### config.mk
export PLATFORM = ihp-sg13g2
export DESIGN_NAME = mux4_rr_scheduler
export DESIGN_NICKNAME = d
export VERILOG_FILES = /design/src/rtl/mux4_rr_scheduler.sv
export SDC_FILE = /design/constraint.sdc
export NUM_CORES = 1
export LEC_CHECK = 0
export BUFFER_PORTS_ARGS = -buffer_cell sg13g2_buf_2
export CAP_MARGIN = 0
export CORE_AREA = 20 20 88 91
export DETAILED_ROUTE_END_ITERATION = 8
export DIE_AREA = 0 0 108 111
export PLACE_DENSITY_LB_ADDON = 0.2
export RECOVER_POWER = 100
export SLEW_MARGIN = 20
export SYNTH_ARGS = -nofsm -noshare
export SYNTH_HDL_FRONTEND = slang
export SYNTH_SLANG_ARGS = --single-unit
### constraint.sdc
create_clock -name clk -period 1.4 [get_ports clk]
set_input_delay 0.14 -clock clk [delete_from_list [all_inputs] [get_ports clk]]
set_output_delay 0.14 -clock clk [all_outputs]
set_load 0.05 [all_outputs]
### src/rtl/mux4_rr_scheduler.sv
// mux4_rr_scheduler
// Round-robin scheduler that shares one 4:1 single-bit mux channel among four
// serial requesters. Each grant owns the channel for up to BURST_LEN beats.
// When a burst ends, the next winner is loaded on the same edge, so there is
// no idle cycle between bursts.
//
// Ports:
//   clk        rising-edge clock
//   rst_n      asynchronous active-low reset
//   req_in     per-requester channel request (bit i = requester i)
//   data_in    per-requester serial data bit (bit i = requester i)
//   sel_out    mux select of the current or last owner
//   grant_out  one-hot grant, all zero when idle
//   y          registered data bit of the granted requester
//   y_valid    y carries a transferred beat this cycle
//   busy       high while in BURST
//
// State  | Meaning
// IDLE   | no owner; waiting for any request
// BURST  | sel_out owns the channel; beats counted in count
module mux4_rr_scheduler #(
    parameter int BURST_LEN = 8,
    parameter int CNT_W     = 8
) (
    input  logic       clk,
    input  logic       rst_n,
    input  logic [3:0] req_in,
    input  logic [3:0] data_in,
    output logic [1:0] sel_out,
    output logic [3:0] grant_out,
    output logic       y,
    output logic       y_valid,
    output logic       busy
);

    typedef enum logic {IDLE = 1'b0, BURST = 1'b1} state_t;

    localparam logic [CNT_W-1:0] LAST_BEAT = CNT_W'(BURST_LEN - 1);

    state_t           state, state_n;
    logic [CNT_W-1:0] count, count_n;
    logic [1:0]       last_ptr, last_ptr_n;
    logic [1:0]       sel_n;
    logic [3:0]       grant_n;
    logic             y_n, y_valid_n;
    logic [1:0]       winner;
    logic             burst_end;

    // Search starts at ptr+1 and wraps, so ptr itself is checked last.
    // Iterating from the far end lets the earliest match overwrite later ones.
    function automatic logic [1:0] rr_pick(input logic [1:0] ptr,
                                           input logic [3:0] req);
        logic [1:0] idx;
        rr_pick = ptr;
        for (int k = 4; k >= 1; k--) begin
            idx = ptr + 2'(k);
            if (req[idx]) rr_pick = idx;
        end
    endfunction

    assign winner = rr_pick(last_ptr, req_in);

    always_ff @(posedge clk or negedge rst_n) begin
        if (!rst_n) begin
            state     <= IDLE;
            count     <= '0;
            last_ptr  <= 2'd3;
            sel_out   <= 2'b00;
            grant_out <= 4'b0000;
            y         <= 1'b0;
            y_valid   <= 1'b0;
            busy      <= 1'b0;
        end else begin
            state     <= state_n;
            count     <= count_n;
            last_ptr  <= last_ptr_n;
            sel_out   <= sel_n;
            grant_out <= grant_n;
            y         <= y_n;
            y_valid   <= y_valid_n;
            busy      <= (state_n == BURST);
        end
    end

    always_comb begin
        state_n    = state;
        count_n    = count;
        last_ptr_n = last_ptr;
        sel_n      = sel_out;
        grant_n    = grant_out;
        y_n        = y;
        y_valid_n  = 1'b0;
        burst_end  = 1'b0;

        case (state)
            IDLE: begin
                grant_n = 4'b0000;
                if (req_in != 4'b0000) begin
                    state_n    = BURST;
                    sel_n      = winner;
                    grant_n    = 4'b0001 << winner;
                    last_ptr_n = winner;
                    count_n    = '0;
                end
            end
            BURST: begin
                if (req_in[sel_out]) begin
                    y_n       = data_in[sel_out];
                    y_valid_n = 1'b1;
                    if (count == LAST_BEAT) burst_end = 1'b1;
                    else                    count_n   = count + 1'b1;
                end else begin
                    burst_end = 1'b1;
                end

                if (burst_end) begin
                    count_n = '0;
                    if (req_in != 4'b0000) begin
                        sel_n      = winner;
                        grant_n    = 4'b0001 << winner;
                        last_ptr_n = winner;
                    end else begin
                        state_n = IDLE;
                        grant_n = 4'b0000;
                    end
                end
            end
            default: state_n = IDLE;
        endcase
    end

endmodule

==> impl_metrics.tcl, run 1 <==
set metrics [dict create \
    fin_util_pct 43.42 \
    cp-start-kind "flop" \
    leakagePower_nw 169.1 \
    grt_pass1_wl_um 4968 \
    rsz0062_at_grt "false" \
    worstSetupPathType "flop to flop" \
    path_delay_family "simple AND/OR/NAND/NOR gates" \
    nets 141 \
    design_power_total_mw 1.886 \
    grt_max_degree 9 \
    avgSynthCellArea_sq_um 17.42 \
    cts_resized 0 \
    ys_ff_latch 19 \
    avgRoutedWirePerCell_um 23.26 \
    grt_pass1_vias 833 \
    cts-root-buf "buf_2" \
    synth_top_area_cell "dfrbpq_1" \
    setup-tns-final_ps 0 \
    crit_path_end_kind "flop" \
    final_max_slew_viol_count 0 \
    timing.rr.start "sel_out[1]$_DFFE_PN0P_" \
    cp_max_fo 7 \
    num_rows 18 \
    syn-num-nets 113 \
    critPathSlowestCell "dfrbpq_1" \
    routed_wl_um 3024 \
    drc 0 \
    io_pins 19 \
    hold_viol 0 \
    irDropWorstVdd_mv 6.841 \
    seq_area_frac_synth_pct 51.87 \
    dieArea_sq_um 11990 \
    max_freq_ghz 0.8449 \
    dr.pass1.iters 4 \
    ys.flop_type "dfrbpq_1" \
    antenna_found_initial 0 \
    synth_area_leaders "dfrbpq_1, o21ai_1, nand2_1" \
    holdWs_ps 224.7 \
    start_util_pct 38.97 \
    path_clk_slew_ps 50 \
    min_period_over_period_pct 84.54 \
    hpwl_um 2340 \
    ys_warn_count 1 \
    routed_via_density 6.100 \
    worst-slew-pin-transition_ps 302.6 \
    crit_arrival_ps 1250 \
    layout_setup_ws_ps 216.4 \
    syn_area_sq_um 1794 \
    hold_class "input port to asynchronous set/reset pin" \
    startpoint "sel_out[1]$_DFFE_PN0P_" \
    io_buffer_count 18 \
    vias 793 \
    die_w_um 108 \
    gp_congestion 0.4730 \
    max_cap_violations 0 \
    pre_cts_slack_ps 219.1 \
    coreArea_sq_um 4605 \
    slowest_delay_ps 240 \
    clockBufferDepth 2 \
    drv_fanout 0 \
    postCtsSetupBuffers 0 \
    die_h_um 111 \
    final_cells 130 \
    syn_to_final_growth_pct 11.43 \
    tap_cells 0 \
    postRouteAntennaNets 0 \
    cts-buffers-inserted 5 \
    hold_buffers 0 \
    tritoncts "built" \
    dpl-instance-area_sq_um 1972 \
    worst_clock_skew_ps 0.8570 \
    crit_buf_inv 1 \
    grt_use_total_pct 3.816 \
    fin_area_sq_um 1999 \
    first_iter_violations 38 \
    grt-ovfl-total 0 \
    slew_headroom_pct 87.93 \
    diodes 0 \
    fin_crit_ps 1184 \
    placed_cells 124 \
    cellPowerDensity_nw_per_um2 943.0 \
    crit_chain "mux2_1 > a22oi_1 > nor2_1 > buf_1 > nand2_1 > o21ai_1" \
    h-tree-depth 2 \
    drive_gt1_share_pct 13.08 \
    yosys-top-cells-count "dfrbpq_1, o21ai_1, nand2_1" \
    synthCells 103 \
    cp_data_required_time_ps 1460 \
    clk_latency_ps 180 \
    cts_sinks 19 \
    ys_types 26 \
    netlist.area_leader.share_pct 51.87 \
    synth_most_common_cell "dfrbpq_1" \
    setup_viol 0 \
    status "finished clean" \
]
[kinds of logic (layout without fill, tap and decap cells)]
family	after synthesis	count (layout)	synth area share (%)
flops	19	19	51.87
compound gates	25	25	13.34
buf+inv	6	33	2.427
simple gates	46	46	23.96
mux	7	7	8.392
[layout make-up]
cell class	instances	area [sq um]
fill	289	2605
sequential	19	930.8
multi-input combinational	78	816.5
timing repair buffer	23	179.6
clock buffer	5	45.36
inverter	4	21.77
clock inverter	1	5.443
[worst register-to-register path, delay by kind of cell, from the launching register on]
kind                   cells  stage delay, ps
AO/OA/AOI/OAI              2             180
buffers and inverters      1             170
AND/OR/NAND/NOR            2             320
multiplexers               1             160
flip-flops                 1             240
[power breakdown]
part | internal, mW | switching, mW
Combinational | 0.261 | 0.396
Clock | 0.0731 | 0.111
Sequential | 0.949 | 0.0951
[per-layer routing]
layer,vias up,routed length [um],track usage [%]
Metal2,357,1764,10.24
Metal1,434,-,-
Metal5,-,0,0
Metal4,0,20,0
Metal3,2,1239,5.710
[path summary, 6_finish.rpt]
path,slack (ps),cells after the start,to
setup / recovery,220,6,grant_out[2]$_DFFE_PN0P_
hold / removal,220,1,grant_out[0]$_DFFE_PN0P_
setup reg to reg,220,6,grant_out[2]$_DFFE_PN0P_
hold reg to reg,300,2,grant_out[1]$_DFFE_PN0P_
max in group asynchronous,880,2,state$_DFF_PN0_
min in group clk,260,2,state$_DFF_PN0_
[cells in the final DEF (no fill, tap or decap), drive strengths merged]
cell    netlist  routed
a22oi         1       1
a21o          3       3
nand3b        2       2
nand2b        2       2
and2          1       1
mux2          6       6
nor2          4       4
buf           2      28
nor3          6       6
and4          1       1
dfrbpq       19      19
or2           3       3
inv           4       5
a21oi         4       4
nand3         4       4
nand2        15      15
nand4         1       1
mux4          1       1
nor2b         4       4
o21ai        17      17
or4           3       3
[registers in the layout, summed over array words and instances (netlist names)]
| name | flops |
|---|---|
| grant_out | 4 |
| y | 1 |
| state | 1 |
| last_ptr | 2 |
| count | 8 |
| y_valid | 1 |
| sel_out | 2 |
Power figures use the tool's default switching activity.
==> run 2: changes to the inputs <==
==> constraint.sdc (replaced) <==
create_clock -name clk -period 1 [get_ports clk]
set_input_delay 0.1 -clock clk [delete_from_list [all_inputs] [get_ports clk]]
set_output_delay 0.1 -clock clk [all_outputs]
set_load 0.05 [all_outputs]
==> impl_metrics.tcl, run 2 (synthesis results as in run 1) <==
set metrics [dict create \
    status "complete, but fails checks" \
    violations "negative setup slack" \
    cp.depth 6 \
    worstSetupPathType "flop to flop" \
    grt_pass1_wl_um 5169 \
    switching_share_pct 31.71 \
    hold_class "input port to asynchronous set/reset pin" \
    slowest_delay_ps 200 \
    h-tree-depth 2 \
    internal_power_mw 1.959 \
    vias 870 \
    min_period_over_period_pct 101.7 \
    drive_gt1_share_pct 18.35 \
    hpwl_um 2536 \
    routed_via_density 5.506 \
    io_pins 19 \
    max_freq_ghz 0.9832 \
    start_util_pct 38.97 \
    num_rows 18 \
    cp-start-kind "flop" \
    avgRoutedWirePerCell_um 20.23 \
    cts-root-buf "buf_2" \
    grt_max_degree 9 \
    critPathSlowestCell "dfrbpq_2" \
    cts-buffers-inserted 5 \
    wl_metal4_um 9 \
    die_w_um 108 \
    fin_crit_ps 1017 \
    nets 167 \
    max_cap_violations 0 \
    crit_path_end_kind "flop" \
    grt_use_total_pct 3.902 \
    mostFrequentLayoutCells "buf_1, o21ai_1, buf_2, dfrbpq_1, nand2_1" \
    largest_reg_flops 8 \
    worst_clock_skew_ps 11.82 \
    cellPowerDensity_nw_per_um2 1280 \
    antenna_found_initial 0 \
    seqPwrFrac_pct 50.0 \
    crit_chain "mux2_1 > a22oi_1 > buf_1 > o21ai_1 > buf_4 > mux2_1" \
    p_sw_mw 0.9099 \
    final_max_slew_viol_count 0 \
    leakagePower_nw 154.3 \
    drc 0 \
    reg2reg_depth 6 \
    gp_congestion 0.4954 \
    reg_top3 "count (8), grant_out (4)" \
    hold_buffers 0 \
    drv_fanout 0 \
    seq_area_sq_um 936.2 \
    wl_metal3_um 1317 \
    worst-slew-pin-transition_ps 229.7 \
    hold_viol 0 \
    postRouteAntennaNets 0 \
    cp_common_cell "mux2_1" \
    layout_setup_ws_ps -17.05 \
    dr.pass1.iters 4 \
    wl_metal2_um 1870 \
    irDropWorstVdd_mv 16.44 \
    cp_max_fo 6 \
    first_iter_violations 35 \
    diodes 0 \
    regMostFlops "count" \
    routed_wl_um 3197 \
    crit_arrival_ps 1090 \
    die_h_um 111 \
    setup_viol 5 \
    clk_latency_ps 190 \
    path_delay_family "multiplexers" \
    fill_cells 293 \
    slew_headroom_pct 90.84 \
    syn_to_final_growth_pct 24.87 \
    placed_cells 146 \
    final_common_cell "buf_1" \
    io_buffer_count 18 \
    clkPwrFrac_pct 9.9 \
    design_power_total_mw 2.869 \
    clockBufferDepth 2 \
    coreArea_sq_um 4605 \
    cts_sinks 19 \
    grt_pass1_vias 873 \
    path_clk_slew_ps 60 \
    grt-ovfl-total 0 \
    multi_input_area_sq_um 834.6 \
    crit_buf_inv 2 \
    pwr-share-comb_pct 40.1 \
    rsz0062_at_grt "true" \
    tap_cells 0 \
    dieArea_sq_um 11990 \
    final_cells 158 \
    tritoncts "built" \
    cp_data_required_time_ps 1070 \
]
[run 2: area by class of cell]
cell class / instances / area share [%]
clock buffers: 7 / 2.672
clock inverters: 1 / 0.2429
inverters: 4 / 0.9717
multi-input cells: 78 / 37.25
flip-flops and latches: 19 / 41.78
repair buffers: 49 / 17.09
[run 2: layer usage]
layer   global-route usage [%]  up-vias  share of wire, %
Metal5                       0        -                 0
Metal4                       0        0              0.28
Metal3                   5.944        4                41
Metal2                   10.32      376                58
Metal1                       -      490                 -
[run 2: worst register-to-register path, stage delays in order (launching register included)]
cell      delay [ps]
dfrbpq_2         200
mux2_1           130
a22oi_1           90
buf_1             90
o21ai_1           90
buf_4            130
mux2_1           160
[run 2: what timing repair did]
| action | 4_1_cts | 5_1_grt |
|---|---|---|
| setup buffers | 3 | 1 |
| setup endpoints to repair | 10 | 16 |
| resized for setup | 2 | 2 |
| pin swaps | 5 | 3 |
[run 2: power groups by stage]
| stage | clock [mW] | sequential, mW | combinational (mW) |
|---|---|---|---|
| global placement | 0 | 1.45 | 1.11 |
| floorplan | 0 | 1.68 | 0.529 |
| finish | 0.285 | 1.43 | 1.15 |
| global route | 0.323 | 1.46 | 1.25 |
| CTS | 0.295 | 1.44 | 1.17 |
| detailed placement | 0 | 1.46 | 1.13 |
[run 2: worst paths after layout]
path	from	to	slack (ps)
max	sel_out[1]$_DFFE_PN0P_	last_ptr[1]$_DFFE_PN1P_	-20
min	rst_n	grant_out[3]$_DFFE_PN0P_	160
max reg2reg	sel_out[1]$_DFFE_PN0P_	last_ptr[1]$_DFFE_PN1P_	-20
min reg2reg	grant_out[3]$_DFFE_PN0P_	grant_out[3]$_DFFE_PN0P_	300
max in group asynchronous	rst_n	last_ptr[1]$_DFFE_PN1P_	550
min in group clk	data_in[1]	y$_DFFE_PN0P_	270
[run 2: through the flow]
step	TNS [ps]	utilization [%]	hold slack, ps	setup slack (ps)	instance area (sq um)
2_1_floorplan	-591.4	-	197.0	-117.9	1804
3_3_place_gp	-0.9019	46.69	278.2	-0.6422	2150
3_5_place_dp	-126.3	46.69	283.2	-26.55	2150
4_1_cts	-128.7	48.78	100.2	-33.91	2246
5_1_grt	-1103	48.66	137.1	-123.5	2241
6_report	-50.62	48.66	155.4	-17.05	2241
==> run 3: changes to the inputs <==
--- a/config.mk
+++ b/config.mk
@@ -6,7 +6,7 @@
 export NUM_CORES = 1
 export LEC_CHECK = 0
 export BUFFER_PORTS_ARGS = -buffer_cell sg13g2_buf_2
-export CAP_MARGIN = 0
+export CAP_MARGIN = 20
 export CORE_AREA = 20 20 88 91
 export DETAILED_ROUTE_END_ITERATION = 8
 export DIE_AREA = 0 0 108 111
==> constraint.sdc (replaced) <==
create_clock -name clk -period 1.1 [get_ports clk]
set_input_delay 0.11 -clock clk [delete_from_list [all_inputs] [get_ports clk]]
set_output_delay 0.11 -clock clk [all_outputs]
set_load 0.05 [all_outputs]
==> impl_metrics.tcl, run 3 (synthesis results as in run 1) <==
set metrics [dict create \
    dr.pass1.iters 4 \
    routed_wl_um 3268 \
    grt_pass1_wl_um 5349 \
    gr-usage-metal2_pct 11.27 \
    worstSetupPathType "flop to flop" \
    fin_crit_ps 1060 \
    min_period_over_period_pct 96.35 \
    grt_max_degree 9 \
    cp-start-kind "flop" \
    nets 157 \
    cts-root-buf "buf_2" \
    crit_arrival_ps 1130 \
    io_pins 19 \
    switching_share_pct 31.28 \
    syn_to_final_growth_pct 21.54 \
    worst-slew-pin-transition_ps 224.6 \
    cts-buffers-inserted 5 \
    grt_use_total_pct 4.091 \
    routed_via_density 5.669 \
    hold_class "input port to asynchronous set/reset pin" \
    io_buffer_count 18 \
    hold_viol 0 \
    internal_power_mw 1.789 \
    first_iter_violations 41 \
    seqPwrFrac_pct 50.7 \
    mostFrequentLayoutCells "buf_1, o21ai_1, nand2_1, buf_2, dfrbpq_1" \
    start_util_pct 38.97 \
    fin_util_pct 47.36 \
    die_h_um 111 \
    final_max_slew_viol_count 0 \
    largest_reg_flops 8 \
    top_usage_layer "Metal2" \
    use_metal4_pct 0 \
    clk_latency_ps 190 \
    status "finished clean" \
    slew_headroom_pct 91.04 \
    irDropWorstVdd_mv 12.13 \
    die_w_um 108 \
    clkPwrFrac_pct 10.3 \
    grt-ovfl-total 0 \
    wl_metal3_um 1292 \
    cts_sinks 19 \
    coreArea_sq_um 4605 \
    max_freq_ghz 0.9435 \
    gr-usage-metal3_pct 5.915 \
    gp_congestion 0.5076 \
    crit_path_end_kind "flop" \
    dieArea_sq_um 11990 \
    regMostFlops "count" \
    tap_cells 0 \
    p_sw_mw 0.8140 \
    wl_metal2_um 1944 \
    setup_viol 0 \
    placed_cells 137 \
    grt_pass1_vias 884 \
    h-tree-depth 2 \
    postRouteAntennaNets 0 \
    cp_data_required_time_ps 1170 \
    vias 839 \
    reg_top3 "count (8), grant_out (4)" \
    worst_clock_skew_ps 8.540 \
    antenna_found_initial 0 \
    clockBufferDepth 2 \
    final_common_cell "buf_1" \
    max_cap_violations 0 \
    drv_fanout 0 \
    cp_max_fo 5 \
    leakagePower_nw 157.7 \
    num_rows 18 \
    tritoncts "built" \
    pwr-share-comb_pct 39.0 \
    final_cells 148 \
    diodes 0 \
    wl_metal4_um 30 \
    drc 0 \
    hpwl_um 2510 \
    avgRoutedWirePerCell_um 22.08 \
    rsz0062_at_grt "true" \
    cellPowerDensity_nw_per_um2 1193 \
    path_clk_slew_ps 70 \
    drive_gt1_share_pct 19.59 \
]
==> run 3: changes by cell type in the layout (fill, tap and decap cells not counted), moves of 2 or more <==
cell	before	now
nand2_1	13	15
a21oi_2	0	2
a21oi_1	4	2
nand2_2	2	0
buf_1	39	29
==> run 3: final timing paths <==
check                                          from  cells after the start                        to  slack, ps
max                            count[3]$_DFFE_PN0P_                      5  grant_out[3]$_DFFE_PN0P_         40
min                                           rst_n                      1   last_ptr[1]$_DFFE_PN1P_        210
max reg2reg                    count[3]$_DFFE_PN0P_                      5  grant_out[3]$_DFFE_PN0P_         40
min reg2reg                grant_out[1]$_DFFE_PN0P_                      2  grant_out[1]$_DFFE_PN0P_        290
max in group asynchronous                     rst_n                      2             y$_DFFE_PN0P_        590
min in group clk                          req_in[2]                      2           state$_DFF_PN0_        250
==> run 3: per-layer routing <==
layer	vias to the layer above	part of all wire, %
Metal1	469	-
Metal2	365	59
Metal3	5	40
Metal4	0	0.92
Metal5	-	0
==> run 3: timing repair <==
action | CTS | global route
hold endpoints to repair | 0 | 0
setup buffers | 0 | 3
hold buffers | 0 | 0
gates resized for setup | 0 | 7
endpoints found under the setup margin | 0 | 10
==> run 3: metrics by stage <==
step           area (sq um)  power (mW)  hold WS, ps  setup slack, ps  TNS, ps
3_5_place_dp           2074       2.294        279.6            42.49        0
5_1_grt                2181       2.754        213.7           -17.80   -60.62
6_report               2181       2.603        213.5            40.16        0
4_1_cts                2139       2.562        134.4            9.168        0
3_3_place_gp           2074       2.278        275.4            31.51        0
2_1_floorplan          1800       2.008        207.0           -21.59   -42.76
==> run 3: power by group through the flow <==
stage	registers, mW	logic (mW)	clock network [mW]
2_1_floorplan	1.53	0.479	0
4_1_cts	1.32	0.961	0.281
3_3_place_gp	1.33	0.950	0
5_1_grt	1.34	1.11	0.304
3_5_place_dp	1.34	0.957	0
6_report	1.32	1.02	0.267
==> run 3: cell type report <==
class,count,area (sq um)
Multi-Input combinational cell,78,831.0
Inverter,4,21.77
Clock buffer,7,59.88
Clock inverter,1,5.443
Fill cell,296,2424
Sequential cell,19,938.0
Timing Repair Buffer,39,324.8
==> run 3: critical path, stage by stage, from the launching register on <==
cell      delay (ps)
dfrbpq_1         210
or4_1            220
nor3_2           160
nor2_2           120
or2_1            140
o21ai_1           90
